This run uses the ASAP7 PDK with modified .lib files. The gates' delay, capacitance and power values were changed, so the results differ from those of the original ASAP7. The other PDK files (.lef, .gds, wire RC) are unchanged.

==> src/rtl/mc_pkg.sv <==
// mc_pkg: shared types and constants for the machine-control sequencer.
//   state_t       : controller state, fixed 2-bit encoding
//   ERR_INACTIVE  : idle level of a motor error input (active high)
//   SENS_INACTIVE : idle level of a fail sensor input (active low)
package mc_pkg;

  typedef enum logic [1:0] {
    INIT    = 2'b00,
    STAGGER = 2'b01,
    RUN     = 2'b10,
    FAULT   = 2'b11
  } state_t;

  localparam logic ERR_INACTIVE  = 1'b0;
  localparam logic SENS_INACTIVE = 1'b1;

endpackage

==> src/rtl/machine_control_seq_if.sv <==
// machine_control_seq_if: operator/plant signal bundle of the machine controller.
//   mot_err     : per-motor error, active high, asynchronous
//   fail_sens_n : fail sensors, active low, asynchronous
//   start/stop/fault_ack : operator commands, level sampled
//   mot_ena     : motor enables
//   led_green/led_red : status LEDs
//   fault_src   : latched fault sources {sensors, motors}
// master drives the plant/operator side, slave is the controller.
interface machine_control_seq_if #(
  parameter int N_MOT  = 5,
  parameter int N_SENS = 3
);
  logic [N_MOT-1:0]        mot_err;
  logic [N_SENS-1:0]       fail_sens_n;
  logic                    start;
  logic                    stop;
  logic                    fault_ack;
  logic [N_MOT-1:0]        mot_ena;
  logic                    led_green;
  logic                    led_red;
  logic [N_MOT+N_SENS-1:0] fault_src;

  modport master (
    output mot_err, fail_sens_n, start, stop, fault_ack,
    input  mot_ena, led_green, led_red, fault_src
  );

  modport slave (
    input  mot_err, fail_sens_n, start, stop, fault_ack,
    output mot_ena, led_green, led_red, fault_src
  );
endinterface

==> src/rtl/mc_debounce.sv <==
// mc_debounce: 2-FF synchroniser followed by a per-bit stability counter.
// A bit's output takes the new level after DEBOUNCE_CYC consecutive
// synchronised samples that differ from it; any matching sample restarts
// the count.
//   clk, rst_n : clock, asynchronous active-low reset
//   din        : raw asynchronous inputs
//   dout       : debounced outputs (reset to RST_VAL)
module mc_debounce #(
  parameter int                WIDTH        = 1,
  parameter int                DEBOUNCE_CYC = 4,
  parameter logic [WIDTH-1:0]  RST_VAL      = '0
) (
  input  logic             clk,
  input  logic             rst_n,
  input  logic [WIDTH-1:0] din,
  output logic [WIDTH-1:0] dout
);

  localparam int             CW      = (DEBOUNCE_CYC > 1) ? $clog2(DEBOUNCE_CYC) : 1;
  localparam logic [CW-1:0]  CNT_MAX = CW'(DEBOUNCE_CYC - 1);

  logic [WIDTH-1:0] sync1;
  logic [WIDTH-1:0] sync2;

  // NOTE: non-blocking assignments make sync1 -> sync2 a real two-stage
  // pipeline; blocking ones would collapse it into a single flop.
  always_ff @(posedge clk or negedge rst_n) begin
    if (!rst_n) begin
      sync1 <= RST_VAL;
      sync2 <= RST_VAL;
    end else begin
      sync1 <= din;
      sync2 <= sync1;
    end
  end

  for (genvar i = 0; i < WIDTH; i++) begin : g_bit
    logic [CW-1:0] cnt;
    logic          deb;

    always_ff @(posedge clk or negedge rst_n) begin
      if (!rst_n) begin
        cnt <= '0;
        deb <= RST_VAL[i];
      end else if (sync2[i] == deb) begin
        cnt <= '0;
      end else if (cnt == CNT_MAX) begin
        deb <= sync2[i];
        cnt <= '0;
      end else begin
        cnt <= cnt + CW'(1);
      end
    end

    assign dout[i] = deb;
  end

endmodule

==> src/rtl/machine_control_seq.sv <==
// machine_control_seq: top-level sequencer for N_MOT motors and N_SENS
// active-low fail sensors. Faults are debounced, motors are started one
// every START_GAP cycles, and faults latch with a source snapshot until
// acknowledged while the sources are clear.
//   clk, rst_n : clock, asynchronous active-low reset
//   bus        : machine_control_seq_if.slave (inputs, enables, LEDs, sources)
// Build option: define MC_LED_BLINK_EN to blink the green LED during
// STAGGER and the red LED while an active fault is present.
module machine_control_seq
  import mc_pkg::*;
#(
  parameter int N_MOT        = 5,
  parameter int N_SENS       = 3,
  parameter int DEBOUNCE_CYC = 4,
  parameter int START_GAP    = 8,
  parameter int BLINK_DIV    = 16
) (
  input  logic                  clk,
  input  logic                  rst_n,
  machine_control_seq_if.slave  bus
);

  localparam int               NW      = N_MOT + N_SENS;
  localparam int               GW      = (START_GAP > 1) ? $clog2(START_GAP) : 1;
  localparam logic [GW-1:0]    GAP_MAX = GW'(START_GAP - 1);
  localparam logic [N_MOT-1:0] ALL_ON  = '1;

  logic [N_MOT-1:0]  deb_err;
  logic [N_SENS-1:0] deb_sens;
  logic [NW-1:0]     flt_vec;
  logic              fault;

  mc_debounce #(
    .WIDTH(N_MOT), .DEBOUNCE_CYC(DEBOUNCE_CYC), .RST_VAL({N_MOT{ERR_INACTIVE}})
  ) u_deb_err (
    .clk(clk), .rst_n(rst_n), .din(bus.mot_err), .dout(deb_err)
  );

  mc_debounce #(
    .WIDTH(N_SENS), .DEBOUNCE_CYC(DEBOUNCE_CYC), .RST_VAL({N_SENS{SENS_INACTIVE}})
  ) u_deb_sens (
    .clk(clk), .rst_n(rst_n), .din(bus.fail_sens_n), .dout(deb_sens)
  );

  assign flt_vec = {~deb_sens, deb_err};
  assign fault   = |flt_vec;

  state_t           state_q, state_d;
  logic [N_MOT-1:0] ena_q, ena_d;
  logic [GW-1:0]    gap_q, gap_d;
  logic [NW-1:0]    src_q, src_d;
  logic             green_q, green_d;
  logic             red_q, red_d;
  logic             blink;

`ifdef MC_LED_BLINK_EN
  localparam int BW = $clog2(BLINK_DIV);
  logic [BW-1:0] blink_cnt;
  logic          blink_q;

  // Free-running: only reset clears it, state changes do not.
  always_ff @(posedge clk or negedge rst_n) begin
    if (!rst_n) begin
      blink_cnt <= '0;
      blink_q   <= 1'b0;
    end else if (blink_cnt == BW'(BLINK_DIV - 1)) begin
      blink_cnt <= '0;
      blink_q   <= ~blink_q;
    end else begin
      blink_cnt <= blink_cnt + BW'(1);
    end
  end

  assign blink = blink_q;
`else
  assign blink = 1'b1;
`endif

  // NOTE: every output of this block gets a default first, so no path
  // leaves a signal unassigned and no latch is inferred.
  always_comb begin
    state_d = state_q;
    ena_d   = ena_q;
    gap_d   = gap_q;
    src_d   = src_q;

    unique case (state_q)
      INIT: begin
        ena_d = '0;
        gap_d = '0;
        if (fault) begin
          state_d = FAULT;
          src_d   = flt_vec;
        end else if (!bus.stop && bus.start) begin
          ena_d   = N_MOT'(1);
          state_d = (ena_d == ALL_ON) ? RUN : STAGGER;
        end
      end

      STAGGER, RUN: begin
        if (fault) begin
          state_d = FAULT;
          ena_d   = '0;
          src_d   = flt_vec;
        end else if (bus.stop) begin
          state_d = INIT;
          ena_d   = '0;
        end else if (state_q == STAGGER) begin
          if (gap_q == GAP_MAX) begin
            // Thermometer fill: one more motor from bit 0 upward.
            ena_d = (ena_q << 1) | N_MOT'(1);
            gap_d = '0;
            if (ena_d == ALL_ON) state_d = RUN;
          end else begin
            gap_d = gap_q + GW'(1);
          end
        end
      end

      FAULT: begin
        ena_d = '0;
        src_d = src_q | flt_vec;
        if (bus.fault_ack && !fault) begin
          state_d = INIT;
          src_d   = '0;
        end
      end

      default: state_d = INIT;
    endcase

    // LEDs follow the state being entered so they change with MOT_ENA.
    green_d = (state_d == RUN) || ((state_d == STAGGER) && blink);
    red_d   = (state_d == FAULT) && (!fault || blink);
  end

  always_ff @(posedge clk or negedge rst_n) begin
    if (!rst_n) begin
      state_q <= INIT;
      ena_q   <= '0;
      gap_q   <= '0;
      src_q   <= '0;
      green_q <= 1'b0;
      red_q   <= 1'b0;
    end else begin
      state_q <= state_d;
      ena_q   <= ena_d;
      gap_q   <= gap_d;
      src_q   <= src_d;
      green_q <= green_d;
      red_q   <= red_d;
    end
  end

  assign bus.mot_ena   = ena_q;
  assign bus.led_green = green_q;
  assign bus.led_red   = red_q;
  assign bus.fault_src = src_q;

endmodule

==> src/flat_wrapper.sv <==
// flat-port wrapper written by rule: the top's interface ports become plain ports
module machine_control_seq_flat import mc_pkg::*;
#(
  parameter int N_MOT        = 5,
  parameter int N_SENS       = 3,
  parameter int DEBOUNCE_CYC = 4,
  parameter int START_GAP    = 8,
  parameter int BLINK_DIV    = 16
)
  (clk, rst_n, bus_mot_err, bus_fail_sens_n, bus_start, bus_stop, bus_fault_ack, bus_mot_ena, bus_led_green, bus_led_red, bus_fault_src);
  machine_control_seq_if #(.N_MOT(N_MOT), .N_SENS(N_SENS)) bus_i ();
  input  logic clk;
  input  logic rst_n;
  input wire logic [$bits(bus_i.mot_err)-1:0] bus_mot_err;
  input wire logic [$bits(bus_i.fail_sens_n)-1:0] bus_fail_sens_n;
  input wire logic [$bits(bus_i.start)-1:0] bus_start;
  input wire logic [$bits(bus_i.stop)-1:0] bus_stop;
  input wire logic [$bits(bus_i.fault_ack)-1:0] bus_fault_ack;
  output wire logic [$bits(bus_i.mot_ena)-1:0] bus_mot_ena;
  output wire logic [$bits(bus_i.led_green)-1:0] bus_led_green;
  output wire logic [$bits(bus_i.led_red)-1:0] bus_led_red;
  output wire logic [$bits(bus_i.fault_src)-1:0] bus_fault_src;
  assign bus_i.mot_err = bus_mot_err;
  assign bus_i.fail_sens_n = bus_fail_sens_n;
  assign bus_i.start = bus_start;
  assign bus_i.stop = bus_stop;
  assign bus_i.fault_ack = bus_fault_ack;
  assign bus_mot_ena = bus_i.mot_ena;
  assign bus_led_green = bus_i.led_green;
  assign bus_led_red = bus_i.led_red;
  assign bus_fault_src = bus_i.fault_src;
  machine_control_seq #(.N_MOT(N_MOT), .N_SENS(N_SENS), .DEBOUNCE_CYC(DEBOUNCE_CYC), .START_GAP(START_GAP), .BLINK_DIV(BLINK_DIV)) u_core (.clk(clk), .rst_n(rst_n), .bus(bus_i));
endmodule
==> config.mk <==
export PLATFORM = asap7
export DESIGN_NAME = machine_control_seq_flat
export DESIGN_NICKNAME = d
export VERILOG_FILES = /design/src/rtl/mc_pkg.sv /design/src/rtl/machine_control_seq_if.sv /design/src/rtl/mc_debounce.sv /design/src/rtl/machine_control_seq.sv /design/src/flat_wrapper.sv
export SDC_FILE = /design/constraint.sdc
export NUM_CORES = 1
export LEC_CHECK = 0
export ABC_AREA = 1
export BUFFER_PORTS_ARGS = -buffer_cell BUFx2_ASAP7_75t_R
export CELL_PAD_IN_SITES_DETAIL_PLACEMENT = 1
export CELL_PAD_IN_SITES_GLOBAL_PLACEMENT = 1
export CORE_MARGIN = 2
export CORE_UTILIZATION = 49
export CORNER = TC
export DETAILED_ROUTE_END_ITERATION = 6
export PLACE_DENSITY = 0.82
export SLEW_MARGIN = 20
export SYNTH_ARGS = -nofsm -noshare
export SYNTH_HDL_FRONTEND = slang
export SYNTH_SLANG_ARGS = --single-unit
export TC_NLDM_LIB_FILES = /design/modified/asap7sc7p5t_AO_RVT_TT_nldm_211120.lib /design/modified/asap7sc7p5t_INVBUF_RVT_TT_nldm_220122.lib /design/modified/asap7sc7p5t_OA_RVT_TT_nldm_211120.lib /design/modified/asap7sc7p5t_SIMPLE_RVT_TT_nldm_211120.lib /design/modified/asap7sc7p5t_SEQ_RVT_TT_nldm_220123.lib
==> constraint.sdc <==
# times in ps, capacitances in fF
create_clock -name clk -period 385 [get_ports clk]
set_input_delay 57.75 -clock clk [delete_from_list [all_inputs] [get_ports clk]]
set_output_delay 57.75 -clock clk [all_outputs]
set_load 2 [all_outputs]
==> asap7_excerpts/config.mk <==
# Some lines of asap7/config.mk
# A value set with ?= is a default, which the design's own settings replace.
export DONT_USE_CELLS          = *x1p*_ASAP7* *xp*_ASAP7*
export DONT_USE_CELLS          += SDF* ICG*
export IO_PLACER_H             ?= M4
export IO_PLACER_V             ?= M5
export MIN_ROUTING_LAYER       ?= M2
export MIN_CLK_ROUTING_LAYER   ?= M4
export MAX_ROUTING_LAYER       ?= M7
==> asap7_excerpts/tech.lef <==
# Some lines of asap7/lef/asap7_tech_1x_201209.lef
LAYER M1
  TYPE ROUTING ;
  DIRECTION VERTICAL ;
  PITCH 0.036 ;
  WIDTH 0.018 ;
END M1
LAYER M2
  TYPE ROUTING ;
  DIRECTION HORIZONTAL ;
  WIDTH 0.018 ;
  PITCH 0.045 0.036 ;
END M2
LAYER M3
  TYPE ROUTING ;
  DIRECTION VERTICAL ;
  PITCH 0.036 ;
  WIDTH 0.018 ;
END M3
LAYER M4
  TYPE ROUTING ;
  DIRECTION HORIZONTAL ;
  PITCH 0.048 ;
  WIDTH 0.024 ;
END M4
LAYER M5
  TYPE ROUTING ;
  DIRECTION VERTICAL ;
  PITCH 0.048 ;
  WIDTH 0.024 ;
END M5
LAYER M6
  TYPE ROUTING ;
  DIRECTION HORIZONTAL ;
  PITCH 0.064 ;
  WIDTH 0.032 ;
END M6
LAYER M7
  TYPE ROUTING ;
  DIRECTION VERTICAL ;
  PITCH 0.064 ;
  WIDTH 0.032 ;
  TYPE ROUTING ;
  DIRECTION VERTICAL ;
END M7
# Some lines of asap7/lef/asap7sc7p5t_28_R_1x_220121a.lef
SITE asap7sc7p5t
  CLASS CORE ;
  SIZE 0.054 BY 0.270 ;
END asap7sc7p5t
==> asap7_excerpts/setRC.tcl <==
# Some lines of asap7/setRC.tcl
# Resistance in kohm and capacitance in fF, per um of wire. Final timing uses extracted values instead.
set_layer_rc -layer M2 -resistance 4.62311E-02 -capacitance 1.84542E-01
set_layer_rc -layer M3 -resistance 3.63251E-02 -capacitance 1.53955E-01
set_layer_rc -layer M4 -resistance 2.03083E-02 -capacitance 1.89434E-01
set_layer_rc -layer M5 -resistance 1.93005E-02 -capacitance 1.71593E-01
set_layer_rc -layer M6 -resistance 1.18619E-02 -capacitance 1.76146E-01
set_layer_rc -layer M7 -resistance 1.25311E-02 -capacitance 1.47030E-01
set_wire_rc -signal -resistance 3.23151E-02 -capacitance 1.73323E-01
set_wire_rc -clock -resistance 5.13971E-02 -capacitance 1.44549E-01
==> asap7_excerpts/modified/cells.lib <==
/* modified .lib (not the original values) */
/* An excerpt, not the whole library; the values are the modified ones that the flow read. It holds,
   for a selection of cell families, the type with the most instances after synthesis (run 1). It
   also covers part of the worst setup path after synthesis (run 1). Some of that path's arcs have
   their delay table, with only the index points near the path's slews and loads. The other tables
   are samples, cut to their first index points. Units and nominal conditions, the same in each
   file, are given once. Everything else is left out. */
/* /design/modified/asap7sc7p5t_AO_RVT_TT_nldm_211120.lib (modified) */
library (asap7sc7p5t_AO_RVT_TT_nldm_211120) {
  delay_model : table_lookup;
  capacitive_load_unit (1,ff);
  leakage_power_unit : "1pW";
  time_unit : "1ps";
  voltage_unit : "1V";
  nom_voltage : 0.7;
  lu_table_template (delay_template_7x7_x1) {
    variable_1 : input_net_transition;
    variable_2 : total_output_net_capacitance;
  }
  cell (AO21x1_ASAP7_75t_R) {
    area : 0.08748;
    leakage_power () {
      value : 110.413;
    }
    pin (Y) {
      direction : output;
      function : "(A1 * A2) + (B)";
      timing () {
        related_pin : "A1";
        timing_sense : positive_unate;
        timing_type : combinational;
        cell_fall (delay_template_7x7_x1) {
          index_1 ("5, 10, 20");
          index_2 ("0.72, 1.44");
          values ( \
            "22.2645, 25.6972", \
            "23.9204, 27.3575", \
            "27.6028, 31.0266" \
          );
        }
      }
    }
    pin (A1) {
      direction : input;
      capacitance : 0.522663;
    }
    pin (A2) {
      direction : input;
      capacitance : 0.535819;
    }
    pin (B) {
      direction : input;
      capacitance : 0.536493;
    }
  }
}
/* /design/modified/asap7sc7p5t_INVBUF_RVT_TT_nldm_220122.lib (modified) */
library (asap7sc7p5t_INVBUF_RVT_TT_nldm_211120) {
  lu_table_template (delay_template_7x7_x1) {
    variable_1 : input_net_transition;
    variable_2 : total_output_net_capacitance;
  }
  cell (BUFx2_ASAP7_75t_R) {
    area : 0.0729;
    leakage_power () {
      value : 147.34;
    }
    pin (Y) {
      direction : output;
      function : "A";
    }
    pin (A) {
      direction : input;
      capacitance : 0.512908;
    }
  }
  cell (BUFx6f_ASAP7_75t_R) {
    area : 0.1458;
    pin (Y) {
      direction : output;
      function : "A";
      timing () {
        related_pin : "A";
        timing_sense : positive_unate;
        timing_type : combinational;
        cell_fall (delay_template_7x7_x1) {
          index_1 ("10, 20");
          index_2 ("5.76, 11.52");
          values ( \
            "31.8979, 37.9258", \
            "37.5662, 43.5947" \
          );
        }
      }
    }
    pin (A) {
      direction : input;
      capacitance : 1.15476;
    }
  }
  cell (INVx1_ASAP7_75t_R) {
    area : 0.04374;
    leakage_power () {
      value : 38.3691;
    }
    pin (Y) {
      direction : output;
      function : "!A";
    }
    pin (A) {
      direction : input;
      capacitance : 0.533138;
    }
  }
  cell (INVx5_ASAP7_75t_R) {
    area : 0.10206;
    pin (Y) {
      direction : output;
      function : "!A";
      timing () {
        related_pin : "A";
        timing_sense : negative_unate;
        timing_type : combinational;
        cell_fall (delay_template_7x7_x1) {
          index_1 ("20, 40");
          index_2 ("2.88, 5.76");
          values ( \
            "12.2387, 16.1905", \
            "15.949, 21.4801" \
          );
        }
      }
    }
    pin (A) {
      direction : input;
      capacitance : 2.50044;
    }
  }
}
/* /design/modified/asap7sc7p5t_OA_RVT_TT_nldm_211120.lib (modified) */
library (asap7sc7p5t_OA_RVT_TT_nldm_211120) {
  lu_table_template (delay_template_7x7_x1) {
    variable_1 : input_net_transition;
    variable_2 : total_output_net_capacitance;
  }
  power_lut_template (power_template_7x7_x1) {
    variable_1 : input_transition_time;
    variable_2 : total_output_net_capacitance;
  }
  cell (OAI21x1_ASAP7_75t_R) {
    area : 0.11664;
    leakage_power () {
      value : 106.465;
    }
    pin (Y) {
      direction : output;
      function : "(!A1 * !A2) + (!B)";
      timing () {
        related_pin : "A2";
        timing_sense : negative_unate;
        timing_type : combinational;
        cell_rise (delay_template_7x7_x1) {
          index_1 ("5, 10, 20");
          index_2 ("0.72, 1.44");
          values ( \
            "11.1588, 14.2218", \
            "12.6262, 15.6977", \
            "15.291, 18.5854" \
          );
        }
      }
      internal_power () {
        related_pin : "B";
        when : "(!A1 * A2)";
        rise_power (power_template_7x7_x1) {
          index_1 ("5, 10");
          index_2 ("0.72, 1.44, 2.88");
          values ( \
            "0.306014, 0.309301, 0.314582", \
            "0.297101, 0.303053, 0.305217" \
          );
        }
      }
    }
    pin (A1) {
      direction : input;
      capacitance : 0.923292;
    }
    pin (A2) {
      direction : input;
      capacitance : 0.790573;
    }
    pin (B) {
      direction : input;
      capacitance : 1.03807;
    }
  }
}
/* /design/modified/asap7sc7p5t_SIMPLE_RVT_TT_nldm_211120.lib (modified) */
library (asap7sc7p5t_SIMPLE_RVT_TT_nldm_211120) {
  lu_table_template (delay_template_7x7_x1) {
    variable_1 : input_net_transition;
    variable_2 : total_output_net_capacitance;
  }
  power_lut_template (power_template_7x7_x1) {
    variable_1 : input_transition_time;
    variable_2 : total_output_net_capacitance;
  }
  cell (AND2x2_ASAP7_75t_R) {
    area : 0.08748;
    leakage_power () {
      value : 103.352;
    }
    pin (Y) {
      direction : output;
      function : "(A * B)";
      timing () {
        related_pin : "A";
        timing_sense : positive_unate;
        timing_type : combinational;
        cell_rise (delay_template_7x7_x1) {
          index_1 ("5, 10");
          index_2 ("1.44, 2.88, 5.76");
          values ( \
            "24.7232, 29.2821, 37.2029", \
            "26.2643, 30.8095, 38.7608" \
          );
        }
      }
    }
    pin (A) {
      direction : input;
      capacitance : 0.343161;
    }
    pin (B) {
      direction : input;
      capacitance : 0.373689;
    }
  }
  cell (NAND2x1_ASAP7_75t_R) {
    area : 0.08748;
    leakage_power () {
      value : 72.076;
    }
    pin (Y) {
      direction : output;
      function : "(!A) + (!B)";
      timing () {
        related_pin : "A";
        timing_sense : negative_unate;
        timing_type : combinational;
        cell_rise (delay_template_7x7_x1) {
          index_1 ("40, 80, 160");
          index_2 ("0.72, 1.44, 2.88");
          values ( \
            "19.4117, 23.0415, 29.2521", \
            "26.564, 31.7112, 39.9964", \
            "36.7942, 43.819, 55.1177" \
          );
        }
      }
      internal_power () {
        related_pin : "B";
        rise_power (power_template_7x7_x1) {
          index_1 ("5, 10");
          index_2 ("0.72, 1.44, 2.88");
          values ( \
            "0.124093, 0.129029, 0.133027", \
            "0.119211, 0.123078, 0.127552" \
          );
        }
      }
    }
    pin (A) {
      direction : input;
      capacitance : 1.03969;
    }
    pin (B) {
      direction : input;
      capacitance : 1.03985;
    }
  }
  cell (NOR2x1_ASAP7_75t_R) {
    area : 0.08748;
    leakage_power () {
      value : 55.8027;
    }
    pin (Y) {
      direction : output;
      function : "(!A * !B)";
      timing () {
        related_pin : "A";
        timing_sense : negative_unate;
        timing_type : combinational;
        cell_fall (delay_template_7x7_x1) {
          index_1 ("10, 20, 40");
          index_2 ("2.88, 5.76");
          values ( \
            "21.6123, 33.2354", \
            "25.9826, 37.4096", \
            "34.2393, 46.0972" \
          );
        }
      }
    }
    pin (A) {
      direction : input;
      capacitance : 0.941278;
    }
    pin (B) {
      direction : input;
      capacitance : 0.956149;
    }
  }
  cell (OR2x2_ASAP7_75t_R) {
    area : 0.08748;
    leakage_power () {
      value : 132.164;
    }
    pin (Y) {
      direction : output;
      function : "(A) + (B)";
      timing () {
        related_pin : "A";
        timing_sense : positive_unate;
        timing_type : combinational;
        cell_rise (delay_template_7x7_x1) {
          index_1 ("5, 10, 20");
          index_2 ("1.44, 2.88, 5.76");
          values ( \
            "23.7364, 28.0646, 35.8071", \
            "25.9997, 30.3483, 38.0944", \
            "30.3197, 34.6122, 42.3551" \
          );
        }
      }
    }
    pin (A) {
      direction : input;
      capacitance : 0.491515;
    }
    pin (B) {
      direction : input;
      capacitance : 0.505141;
    }
  }
  cell (TIEHIx1_ASAP7_75t_R) {
    area : 0.04374;
    leakage_power () {
      value : 1.09604;
    }
    pin (H) {
      direction : output;
      function : "1";
    }
  }
  cell (XOR2x2_ASAP7_75t_R) {
    area : 0.16038;
    leakage_power () {
      value : 299.119;
    }
    pin (Y) {
      direction : output;
      function : "(A * !B) + (!A * B)";
      timing () {
        related_pin : "A";
        timing_sense : positive_unate;
        timing_type : combinational;
        when : "!B";
        cell_rise (delay_template_7x7_x1) {
          index_1 ("5, 10, 20");
          index_2 ("1.44, 2.88, 5.76");
          values ( \
            "24.6371, 28.8155, 35.9765", \
            "25.9273, 30.1028, 37.2637", \
            "28.3196, 32.4756, 39.6116" \
          );
        }
      }
    }
    pin (A) {
      direction : input;
      capacitance : 0.773503;
    }
    pin (B) {
      direction : input;
      capacitance : 0.816506;
    }
  }
}
/* /design/modified/asap7sc7p5t_SEQ_RVT_TT_nldm_220123.lib (modified) */
library (asap7sc7p5t_SEQ_RVT_TT_nldm_220123) {
  lu_table_template (delay_template_7x7) {
    variable_1 : input_net_transition;
    variable_2 : total_output_net_capacitance;
  }
  power_lut_template (passive_power_template_7x1) {
    variable_1 : input_transition_time;
  }
  cell (DFFASRHQNx1_ASAP7_75t_R) {
    area : 0.37908;
    leakage_power () {
      value : 305.868;
    }
    pin (QN) {
      direction : output;
      function : "IQN";
      timing () {
        related_pin : "CLK";
        timing_sense : non_unate;
        timing_type : rising_edge;
        cell_fall (delay_template_7x7) {
          index_1 ("5, 10");
          index_2 ("2.88, 5.76");
          values ( \
            "74.6099, 89.5163", \
            "76.5294, 91.4357" \
          );
        }
      }
    }
    pin (CLK) {
      direction : input;
      capacitance : 0.333287;
      internal_power () {
        when : "(!D * !RESETN * !SETN * !QN)";
        rise_power (passive_power_template_7x1) {
          index_1 ("5, 10, 20");
          values ( \
            "0.18424, 0.182235, 0.178867" \
          );
        }
      }
    }
    pin (D) {
      direction : input;
      capacitance : 0.404409;
    }
    pin (RESETN) {
      direction : input;
      capacitance : 0.532649;
    }
    pin (SETN) {
      direction : input;
      capacitance : 0.777204;
    }
    ff (IQN,IQNN) {
      clear : "!SETN";
      clocked_on : "CLK";
      next_state : "!D";
      preset : "!RESETN";
    }
  }
}
The following results are with the modified .lib, not the original.
## Cells and area after synthesis (run 1), for the excerpt's cell types

Instances and area:

| cell type | count | area (um^2) |
|---|---|---|
| DFFASRHQNx1 | 60 | 22.745 |
| INVx1 | 42 | 1.837 |
| NAND2x1 | 27 | 2.362 |
| OAI21x1 | 19 | 2.216 |
| NOR2x1 | 17 | 1.487 |
| AO21x1 | 11 | 0.962 |
| AND2x2 | 10 | 0.875 |
| XOR2x2 | 8 | 1.283 |
| BUFx2 | 8 | 0.583 |
| OR2x2 | 4 | 0.350 |
| BUFx6f | 1 | 0.146 |
| INVx5 | 1 | 0.102 |
| TIEHIx1 | 1 | 0.044 |
| other types (13) | 29 | 3.237 |
| all cells | 238 | 38.229 |

## Worst setup path after synthesis (run 1), arc by arc

No wires, ideal clock.

- Path kind: register to register
- Launch clock arrival: 0.0 ps

Arcs:

| cell type | arc | edges | input slew (ps) | output load (fF) | arc delay (ps) | output arrival (ps) |
|---|---|---|---|---|---|---|
| DFFASRHQNx1 | CLK -> QN | rise -> fall | 0.0 | 3.35 | 75.1 | 75.1 |
| NAND2x1 | A -> Y | fall -> rise | 45.7 | 1.44 | 24.3 | 99.4 |
| NOR2x1 | A -> Y | rise -> fall | 25.4 | 3.81 | 31.9 | 131.3 |
| NAND3x2 | B -> Y | fall -> rise | 40.5 | 3.86 | 27.4 | 158.7 |
| INVx5 | A -> Y | rise -> fall | 29.4 | 2.59 | 13.5 | 172.2 |
| AO21x1 | A1 -> Y | fall -> fall | 14.2 | 1.15 | 27.5 | 199.8 |
| BUFx6f | A -> Y | fall -> fall | 15.2 | 6.32 | 35.4 | 235.2 |
| OAI21x1 | A2 -> Y | fall -> rise | 19.1 | 0.40 | 13.6 | 248.8 |

- Arrival: 248.8 ps
- Required time: 354.6 ps
- Setup slack: 105.7 ps

The following results are with the modified .lib, not the original.
==> impl_metrics.ini, run 1 <==
[floorplan]
start_util_pct = 50.6
core_um2 = 75.6
ios = 28
die-height_um = 12.8
fp-row-count = 32
fp.dieW_um = 12.8
die_area_um2 = 165

[cells_and_area]
drive_gt1_share_pct = 27.8
final_net_count = 361
n_fill_cell = 578
design_area_um2 = 47.2
syn2layout_area_growth_pct = 23.5
diodes = 0
multiInputGateArea_um2 = 12.5
seqCellArea_um2 = 22.7

[clock_tree]
insertion_delay_ps = 99
cts_inserted_buffers = 9
cts_tree = built
clockBufferDepth = 2
clock_sinks = 60
clkTransAtPathRegs_ps = 43
cts_setup_buffers = 0
clock-root-buffer = BUFx2
htree_levels = 3

[routing]
postRouteAntennaNets = 0
drtIter0Drc = 78
drcViolationCount = 0
wl_per_cell_um = 1.45
vias = 2221
via_per_inst = 5.33
wl_um = 606
first_pass_iters = 4

[global_route]
grt_usage_pct = 4.86
grt_overflow_total = 0
grt_max_degree = 43
grt_pass1_wl_um = 1020
first_global_vias = 2267

[sta]
finalMaxSlewViolations = 0
timing_hold_violations_final = 0
tightest_slew_ps = 83.5
finalSetupViolations = 0
period_share_pct = 81.8
rsz0062_at_grt = no
timing.setup.tns_ps = 0
fmax_mhz = 3170
timing.hold.ws_ps = 12.9
max-slew-margin-rel_pct = 73.9
skew_ps = 8.53
fin_crit_ps = 315

[placement]
portBuffers = 27
postPlaceCellArea_um2 = 44.1
place.gp.congestion = 0.561
dp_hpwl_um = 465

[logic_synthesis]
synth_compound_area_share_pct = 11.0
synth_area_um2 = 38.2
synth_xor_area_share_pct = 3.78
avgSynthCellArea_um2 = 0.161
synthSimpleGateAreaFrac_pct = 17.8
yosys_warnings = 1
ys_ff_latch = 60
yosys.area_share.adder_pct = 0
synth_cell_types = 26
syn_inst = 238
seq_area_frac_synth_pct = 59.5
synth_comb_area_leader = simple AND/OR/NAND/NOR gates

[flow_run]
maxCapViolCount = 0

[critical_path]
cp-start-kind = flop
end_kind = output pin
required_ps = 327
crit_fanout = 3
cp.arrival_ps = 257
worstSetupPathType = flop to output pin

[run_status]
status = complete, no violations

[pwr]
leakagePower_nw = 28.9
peakVddDrop_uv = 2030
powerDensity_nw_per_um2 = 8250

[min_path]
hold_path.class = input port to flop
-- power by group --
group	switching (mW)	internal (mW)	leakage, nW	total, mW
Clock	0.0524	0.0341	1.53	0.0866
Sequential	0.0365	0.142	11.2	0.178
Combinational	0.0627	0.0621	16.1	0.125
Total	0.152	0.238	28.9	0.390
-- per-stage QoR --
stage	instances	power (mW)	setup slack [ps]	util [%]
final	417	0.390	69.9	62.5
after global routing	417	0.410	52.7	62.5
after CTS	412	0.393	62.9	61.6
after detailed placement	380	0.305	91.5	58.3
after global placement	380	0.300	96.0	58.3
after floorplan	297	0.293	106	-
-- Yosys cell counts (all sizes together) --
cell type | instances | area, µm²
NAND2 | 27 | 2.36
AO21 | 11 | 0.962
DFFASRHQN | 60 | 22.7
AND2 | 10 | 0.875
NOR2 | 18 | 1.63
NAND3 | 2 | 0.452
OAI22 | 4 | 0.583
TIEHI | 1 | 0.0437
OR2 | 4 | 0.350
XNOR2 | 1 | 0.160
INV | 48 | 2.25
AOI21 | 2 | 0.233
OA21 | 2 | 0.204
XOR2 | 8 | 1.28
BUF | 9 | 0.729
OAI21 | 19 | 2.22
NOR3 | 1 | 0.160
OR4 | 2 | 0.204
OR3 | 1 | 0.0875
AND3 | 8 | 0.700
-- critical path, cell delays in order (launching register included) --
cell         delay (ps)
DFFASRHQNx1          85
INVx1                31
BUFx2                45
-- per-layer routing --
metal  up-vias  routed length [µm]  global-route usage [%]
M1         876                   -                       -
M2        1227                 211                    9.13
M3          92                 317                    10.2
M4          26                  50                    2.01
M5           0                  26                    2.35
M6           0                   0                       0
M7           -                   0                       0
-- layout by cell type, fill, tap and decap left out, types with 2 or more instances in the layout --
cell type,synthesis,routed
OAI21x1,19,19
AOI21x1,2,2
INVx3,1,2
BUFx10,0,3
INVx2,4,6
OR2x2,4,4
AND2x2,10,10
DFFASRHQNx1,60,60
OAI22x1,4,4
NOR2x1,17,17
TIEHIx1,1,60
XOR2x2,8,8
OR4x1,2,2
OA21x2,2,2
INVx1,42,42
BUFx5,0,2
BUFx2,8,56
AO21x1,11,11
NAND2x1,27,27
AND3x1,8,8
-- state kept, by name, summed over array words and instances (netlist names) --
name                         count
u_core.bus.led_red               1
u_core.u_deb_sens.g_bit.cnt      6
u_core.u_deb_sens.sync2          3
u_core.u_deb_sens.g_bit.deb      3
u_core.bus.led_green             1
u_core.u_deb_sens.sync1          3
u_core.bus.mot_ena               5
u_core.state_q                   2
u_core.u_deb_err.sync2           5
u_core.u_deb_err.g_bit.cnt      10
u_core.bus.fault_src             8
u_core.gap_q                     3
u_core.u_deb_err.sync1           5
u_core.u_deb_err.g_bit.deb       5
-- path summary, 6_finish.rpt --
path	depth (start not counted)	slack, ps	endpoint	startpoint
setup / recovery	2	70	bus_mot_ena[0]	u_core.bus.mot_ena[0]
hold / removal	4	13	u_core.state_q[1]	bus_stop
setup reg to reg	7	87	u_core.bus.mot_ena[0]	u_core.u_deb_err.g_bit[0].deb
hold reg to reg	1	51	u_core.u_deb_err.g_bit[2].deb	u_core.u_deb_err.sync2[2]
max in group asynchronous	4	276	u_core.bus.fault_src[3]	rst_n
min in group asynchronous	3	19	u_core.u_deb_sens.g_bit[2].cnt[1]	rst_n
-- kinds of logic (layout without fill, tap and decap cells) --
| kind of cell | Yosys count | count (layout) |
|---|---|---|
| and+or+nand+nor | 73 | 73 |
| DFF | 60 | 60 |
| buffers and inverters | 57 | 113 |
| AOI/OAI and AO/OA | 38 | 38 |
| xor gates and xnor gates | 9 | 9 |
| other | 1 | 60 |
-- timing repair --
action                    CTS  global route
hold endpoints to repair    8             7
gates resized for setup     0             0
hold buffers               16             3
-- area by class of cell --
cell class              instances  area share, %
inverters                      48           4.76
flip-flops and latches         60           48.2
clock buffers                  13           2.47
repair buffers                 49           8.28
well taps                      64           3.95
clock inverters                 3          0.401
tie cells                      60           5.56
multi-input cells             120           26.4
Power figures use the tool's default switching activity.
==> run 2, diff against run 1 <==
Settings changed: ABC_AREA 1 to 0, CORE_UTILIZATION 49 to 44, PLACE_DENSITY 0.82 to 0.78.
Clock period 385 ps to 270 ps, I/O delays scaled along.
The following results are with the modified .lib, not the original.
==> run 2 against run 1 <==
Against the previous run: the run now ends with setup timing unresolved; sequential share of layout area decreased by 3.9 points; core utilization grew 0.74 points; wire length rose by 17%; worst setup slack worse by 100 ps; cell count up 6.2%; first-iteration DRC count grew 23%; combinational power rose by 76%; via count is 10% higher; clock power is 44% higher; sequential cell count unchanged; critical path depth up 1.
==> impl_metrics.ini, run 2 <==
[clock_tree]
clock_sinks = 60
clockBufferDepth = 2
htree_levels = 3
cts_inserted_buffers = 9
insertion_delay_ps = 99
cts_tree = built
clkTransAtPathRegs_ps = 42
clock-root-buffer = BUFx2

[pwr]
peakVddDrop_uv = 3210
leakagePower_nw = 40.4
powerDensity_nw_per_um2 = 11500

[critical_path]
r2r_end = u_core.bus.led_green
cp.arrival_ps = 262
ff2ff_setup_slack_ps = -28
cp_slowest_stage_delay_ps = 83
endpoint = bus_mot_ena[3]
r2r_cells = 5
crit_path_start = u_core.bus.mot_ena[3]
worstSetupPathType = flop to output pin
crit_chain = BUFx6f > INVx3 > BUFx6f
cp-start-kind = flop
critical-path-slowest-cell = DFFASRHQNx1
crit_top_cell = BUFx6f
crit_fanout = 2
end_kind = output pin
required_ps = 230
r2r-start = u_core.bus.mot_ena[3]

[logic_synthesis]
netlist_top_cells_area = DFFASRHQNx1 (61%), XOR2x2 (6.9%), AND2x2 (4.7%)
synth_most_common_cell = DFFASRHQNx1
ys_ff_latch = 60
syn_inst = 212
synth-main-ff-cell = DFFASRHQNx1
synth_cell_types = 26
ys_async_sr_fraction_pct = 100
yosys.area.top_type_share_pct = 60.8
yosys_warnings = 1
synth_common_cells = DFFASRHQNx1 (60), INVx1 (32), AND2x2 (20), XOR2x2 (16), NOR2x1 (14)
avgSynthCellArea_um2 = 0.176
synth_area_leader_cell = DFFASRHQNx1
synth_area_um2 = 37.4
seq_area_frac_synth_pct = 60.8

[min_path]
hold_path.class = input port to async pin

[cells_and_area]
design_area_um2 = 51.4
largest_register_ffs = 10
diodes = 0
drive_gt1_share_pct = 46.7
final_net_count = 386
n_fill_cell = 588
layout_common_cells = DFFASRHQNx1 (60), TIEHIx1 (60), BUFx2 (51), BUFx3 (44), INVx1 (24)
regMostFlops = u_core.u_deb_err.g_bit.cnt
final_core_util_pct = 63.2
syn2layout_area_growth_pct = 37.4

[placement]
place.gp.congestion = 0.541
dp_hpwl_um = 499
portBuffers = 27
postPlaceCellArea_um2 = 45.8

[sta]
timing.hold.ws_ps = 3.70
timing_hold_violations_final = 0
fmax_mhz = 3300
finalMaxSlewViolations = 0
rsz0062_at_grt = yes
timing.setup.tns_ps = -349
worst_slack_ps = -32.6
finalSetupViolations = 20
tightest_slew_ps = 99.1
period_share_pct = 112
max-slew-margin-rel_pct = 69.0
skew_ps = 7.51
fin_crit_ps = 303

[floorplan]
die_area_um2 = 175
start_util_pct = 46.0
core_um2 = 81.3
ios = 28
die-height_um = 13.2
fp.dieW_um = 13.2
fp-row-count = 33

[run_status]
violations = setup timing
status = finished with violations

[routing]
via_per_inst = 5.54
highest_layer = M5
drcViolationCount = 0
drtIter0Drc = 96
first_pass_iters = 4
wl_m4_um = 42
vias = 2454
wl_m2_um = 268
postRouteAntennaNets = 0
m3_length_um = 382
wl_um = 710
wl_per_cell_um = 1.60

[flow_run]
maxCapViolCount = 0

[global_route]
grt_overflow_total = 0
grt_max_degree = 38
grt_pass1_wl_um = 1150
grt_usage_pct = 5.02
first_global_vias = 2420
## run 2: kinds of logic (layout without fill, tap and decap cells)
| kind of cell | after synthesis | count (layout) | share of synthesized area [%] |
|---|---|---|---|
| DFF | 60 | 60 | 60.8 |
| and+or+nand+nor | 54 | 54 | 13.8 |
| AOI/OAI and AO/OA | 46 | 46 | 13.9 |
| buffers and inverters | 35 | 141 | 4.52 |
| xor gates and xnor gates | 16 | 16 | 6.86 |
| other | 1 | 60 | 0.117 |
## run 2: worst min path at each step
stage	slack, ps	cells after the start	startpoint	endpoint
after global placement	53	1	u_core.u_deb_sens.sync1[2]	u_core.u_deb_sens.sync2[2]
final	4	3	rst_n	u_core.bus.mot_ena[4]
after detailed placement	54	1	u_core.u_deb_err.sync1[3]	u_core.u_deb_err.sync2[3]
after floorplan	11	0	rst_n	u_core.u_deb_sens.g_bit[0].deb
after CTS	0.6	3	bus_fail_sens_n[0]	u_core.u_deb_sens.sync1[0]
after global routing	0.6	4	bus_fault_ack	u_core.bus.led_red
## run 2: power by group
part / switching [mW] / total, mW / leakage, nW / internal (mW)
clock: 0.0724 / 0.125 / 1.64 / 0.0527
sequential: 0.0440 / 0.245 / 11.2 / 0.201
combinational: 0.0795 / 0.220 / 27.5 / 0.140
total: 0.196 / 0.590 / 40.4 / 0.394
## run 2: metal layers
| layer | vias to the layer above | global-route usage, % |
|---|---|---|
| M6 | 0 | 0 |
| M3 | 77 | 10.7 |
| M1 | 943 | - |
| M5 | 0 | 1.63 |
| M7 | - | 0 |
| M4 | 22 | 2.08 |
| M2 | 1412 | 9.96 |
## run 2: stage by stage
step           total power, mW  setup WS [ps]  std cells
2_1_floorplan            0.412          -30.3        271
3_3_place_gp             0.456          -21.0        385
3_5_place_dp             0.463          -22.8        385
4_1_cts                  0.591          -34.0        434
5_1_grt                  0.617          -45.7        443
6_report                 0.590          -32.6        443
## run 2: what timing repair did
item | in CTS | in global routing
resized for setup | 26 | 8
gates cloned | 0 | 0
hold endpoints to repair | 69 | 5
setup buffers | 11 | 4
hold buffers | 23 | 5
endpoints found under the setup margin | 25 | 30
pin swaps | 3 | 2
## run 2: cell type report
type,instances,area (µm²),area share (%)
tie cells,60,2.62,5.11
multi-input cells,116,13.0,25.2
repair buffers,94,8.22,16.0
flip-flops and latches,60,22.7,44.3
well taps,66,1.92,3.74
inverters,32,1.56,3.04
clock buffers,15,1.36,2.64
## run 2: critical path: cells and delay by family, from the launching register on
kind | cells | cell delay (ps)
flip-flops | 1 | 83
buffers and inverters | 3 | 79
==> run 3, diff against run 2 <==
Settings changed: CORE_UTILIZATION 44 to 46, CTS_BUF_LIST from default to BUFx8_ASAP7_75t_R, PLACE_DENSITY 0.78 to 0.8.
The following results are with the modified .lib, not the original.
==> run 3 against run 2 <==
Against the previous run: the flow still finishes with violations (setup timing); register-to-register slack better by 9.9 ps; clock skew is 3.0 ps lower; fmax is 4.9% higher; clock-buffer cell count is 6 lower; via count is 2.3% lower; wire length is 1.7% higher; critical endpoint is now u_core.bus.led_green.
==> impl_metrics.ini, run 3 (synthesis results as in run 2) <==
[critical_path]
cp_slowest_stage_delay_ps = 76
worst-path-buf-inv = 0
cp.arrival_ps = 357
worstSetupPathType = flop to flop
cp-start-kind = flop
required_ps = 338
r2r-start = u_core.bus.mot_ena[3]
critical-path-slowest-cell = DFFASRHQNx1
r2r_end = u_core.bus.led_green
crit_family = simple AND/OR/NAND/NOR gates
r2r_cells = 5
crit_top_cell = OR4x1
crit_fanout = 2
ff2ff_setup_slack_ps = -18
crit_chain = OR4x1 > OR4x1 > NAND2x1 > AO32x1 > AND2x2
end_kind = flop
crit_path_start = u_core.bus.mot_ena[3]

[floorplan]
die_area_um2 = 169
die-height_um = 13.0
start_util_pct = 48.3
fp.dieW_um = 13.0
fp-row-count = 32
ios = 28
core_um2 = 77.4

[clock_tree]
clock-root-buffer = BUFx8
clockBufferDepth = 2
clkTransAtPathRegs_ps = 22
cts_inserted_buffers = 9
cts_tree = built
insertion_delay_ps = 86
htree_levels = 3
clock_sinks = 60

[sta]
tightest_slew_ps = 82.6
finalMaxSlewViolations = 0
skew_ps = 4.46
period_share_pct = 107
fmax_mhz = 3470
timing.hold.ws_ps = 13.6
finalSetupViolations = 18
timing_hold_violations_final = 0
rsz0062_at_grt = yes
worst_slack_ps = -18.4
max-slew-margin-rel_pct = 74.2
fin_crit_ps = 288

[min_path]
hold_path.class = input port to flop
hold_start = bus_stop
hold_end = u_core.state_q[0]
hold_depth = 4

[run_status]
violations = setup timing
status = finished with violations

[cells_and_area]
largest_register_ffs = 10
diodes = 0
drive_gt1_share_pct = 44.5
regMostFlops = u_core.u_deb_err.g_bit.cnt
final_core_util_pct = 66.1
final_net_count = 379
syn2layout_area_growth_pct = 36.8
instances_no_fill = 435
layout_common_cells = DFFASRHQNx1 (60), TIEHIx1 (60), BUFx2 (42), BUFx3 (37), INVx1 (29)

[global_route]
grt_overflow_total = 0
grt_max_degree = 21
grt_usage_pct = 5.46
grt_pass1_wl_um = 1160
first_global_vias = 2418

[flow_run]
maxCapViolCount = 0

[pwr]
peakVddDrop_uv = 3480
leakagePower_nw = 39.3
powerDensity_nw_per_um2 = 12500

[routing]
m3_length_um = 384
wl_m2_um = 257
vias = 2398
drtIter0Drc = 68
postRouteAntennaNets = 0
drcViolationCount = 0
wl_um = 722
wl_per_cell_um = 1.66
highest_layer = M5
wl_m4_um = 56
first_pass_iters = 4
via_per_inst = 5.51

[placement]
placedCellCount = 387
portBuffers = 27
dp_worst_setup_slack_ps = -24.1
place.gp.congestion = 0.549
dp_hpwl_um = 512
## run 3: how the worst max path moves through the flow
| stage | endpoint | slack, ps | depth (start not counted) |
|---|---|---|---|
| final | u_core.bus.led_green | -18 | 5 |
| after global routing | u_core.bus.led_green | -23 | 5 |
| after CTS | u_core.bus.led_green | -18 | 5 |
| after global placement | u_core.bus.fault_src[1] | -21 | 5 |
| after detailed placement | u_core.bus.fault_src[3] | -24 | 5 |
| after floorplan | u_core.gap_q[2] | -30 | 6 |
## run 3: final cells by class
| type | count | area (µm²) |
|---|---|---|
| fillers | 569 | 26.3 |
| flip-flops and latches | 60 | 22.7 |
| multi-input cells | 116 | 13.0 |
| repair buffers | 87 | 7.46 |
| tie cells | 60 | 2.62 |
| well taps | 64 | 1.87 |
| clock buffers | 9 | 1.57 |
| inverters | 32 | 1.53 |
| clock inverters | 7 | 0.408 |
## run 3: layer usage
layer  vias up  global-route usage (%)
M7           -                       0
M6           0                       0
M5           0                    2.49
M4          26                    1.83
M3         108                    11.2
M2        1334                    11.1
M1         930                       -
## run 3: worst reg2reg max path, delay by kind of cell (launching register included)
family / cells / stage delay, ps
compound gates: 1 / 36
simple gates: 4 / 159
flops: 1 / 76
## run 3: through the flow
step	setup TNS, ps	instance area (µm²)	total power [mW]
5_1_grt	-318	51.2	0.665
6_report	-225	51.2	0.637
3_3_place_gp	-235	46.1	0.456
2_1_floorplan	-300	40.0	0.412
4_1_cts	-159	50.7	0.634
3_5_place_dp	-272	46.1	0.463
## run 3: timing repair
action                                  4_1_cts  5_1_grt
pin swaps                                     8        4
gates resized for setup                      19        0
hold endpoints to repair                     11        0
endpoints found under the setup margin       17       18
hold buffers                                 19        0
setup buffers                                 7        6
## run 3: report_power, final
group | internal, mW | total (mW) | switching [mW]
Clock | 0.0811 | 0.164 | 0.0831
Combinational | 0.144 | 0.226 | 0.0822
Sequential | 0.202 | 0.247 | 0.0445
Total | 0.427 | 0.637 | 0.210
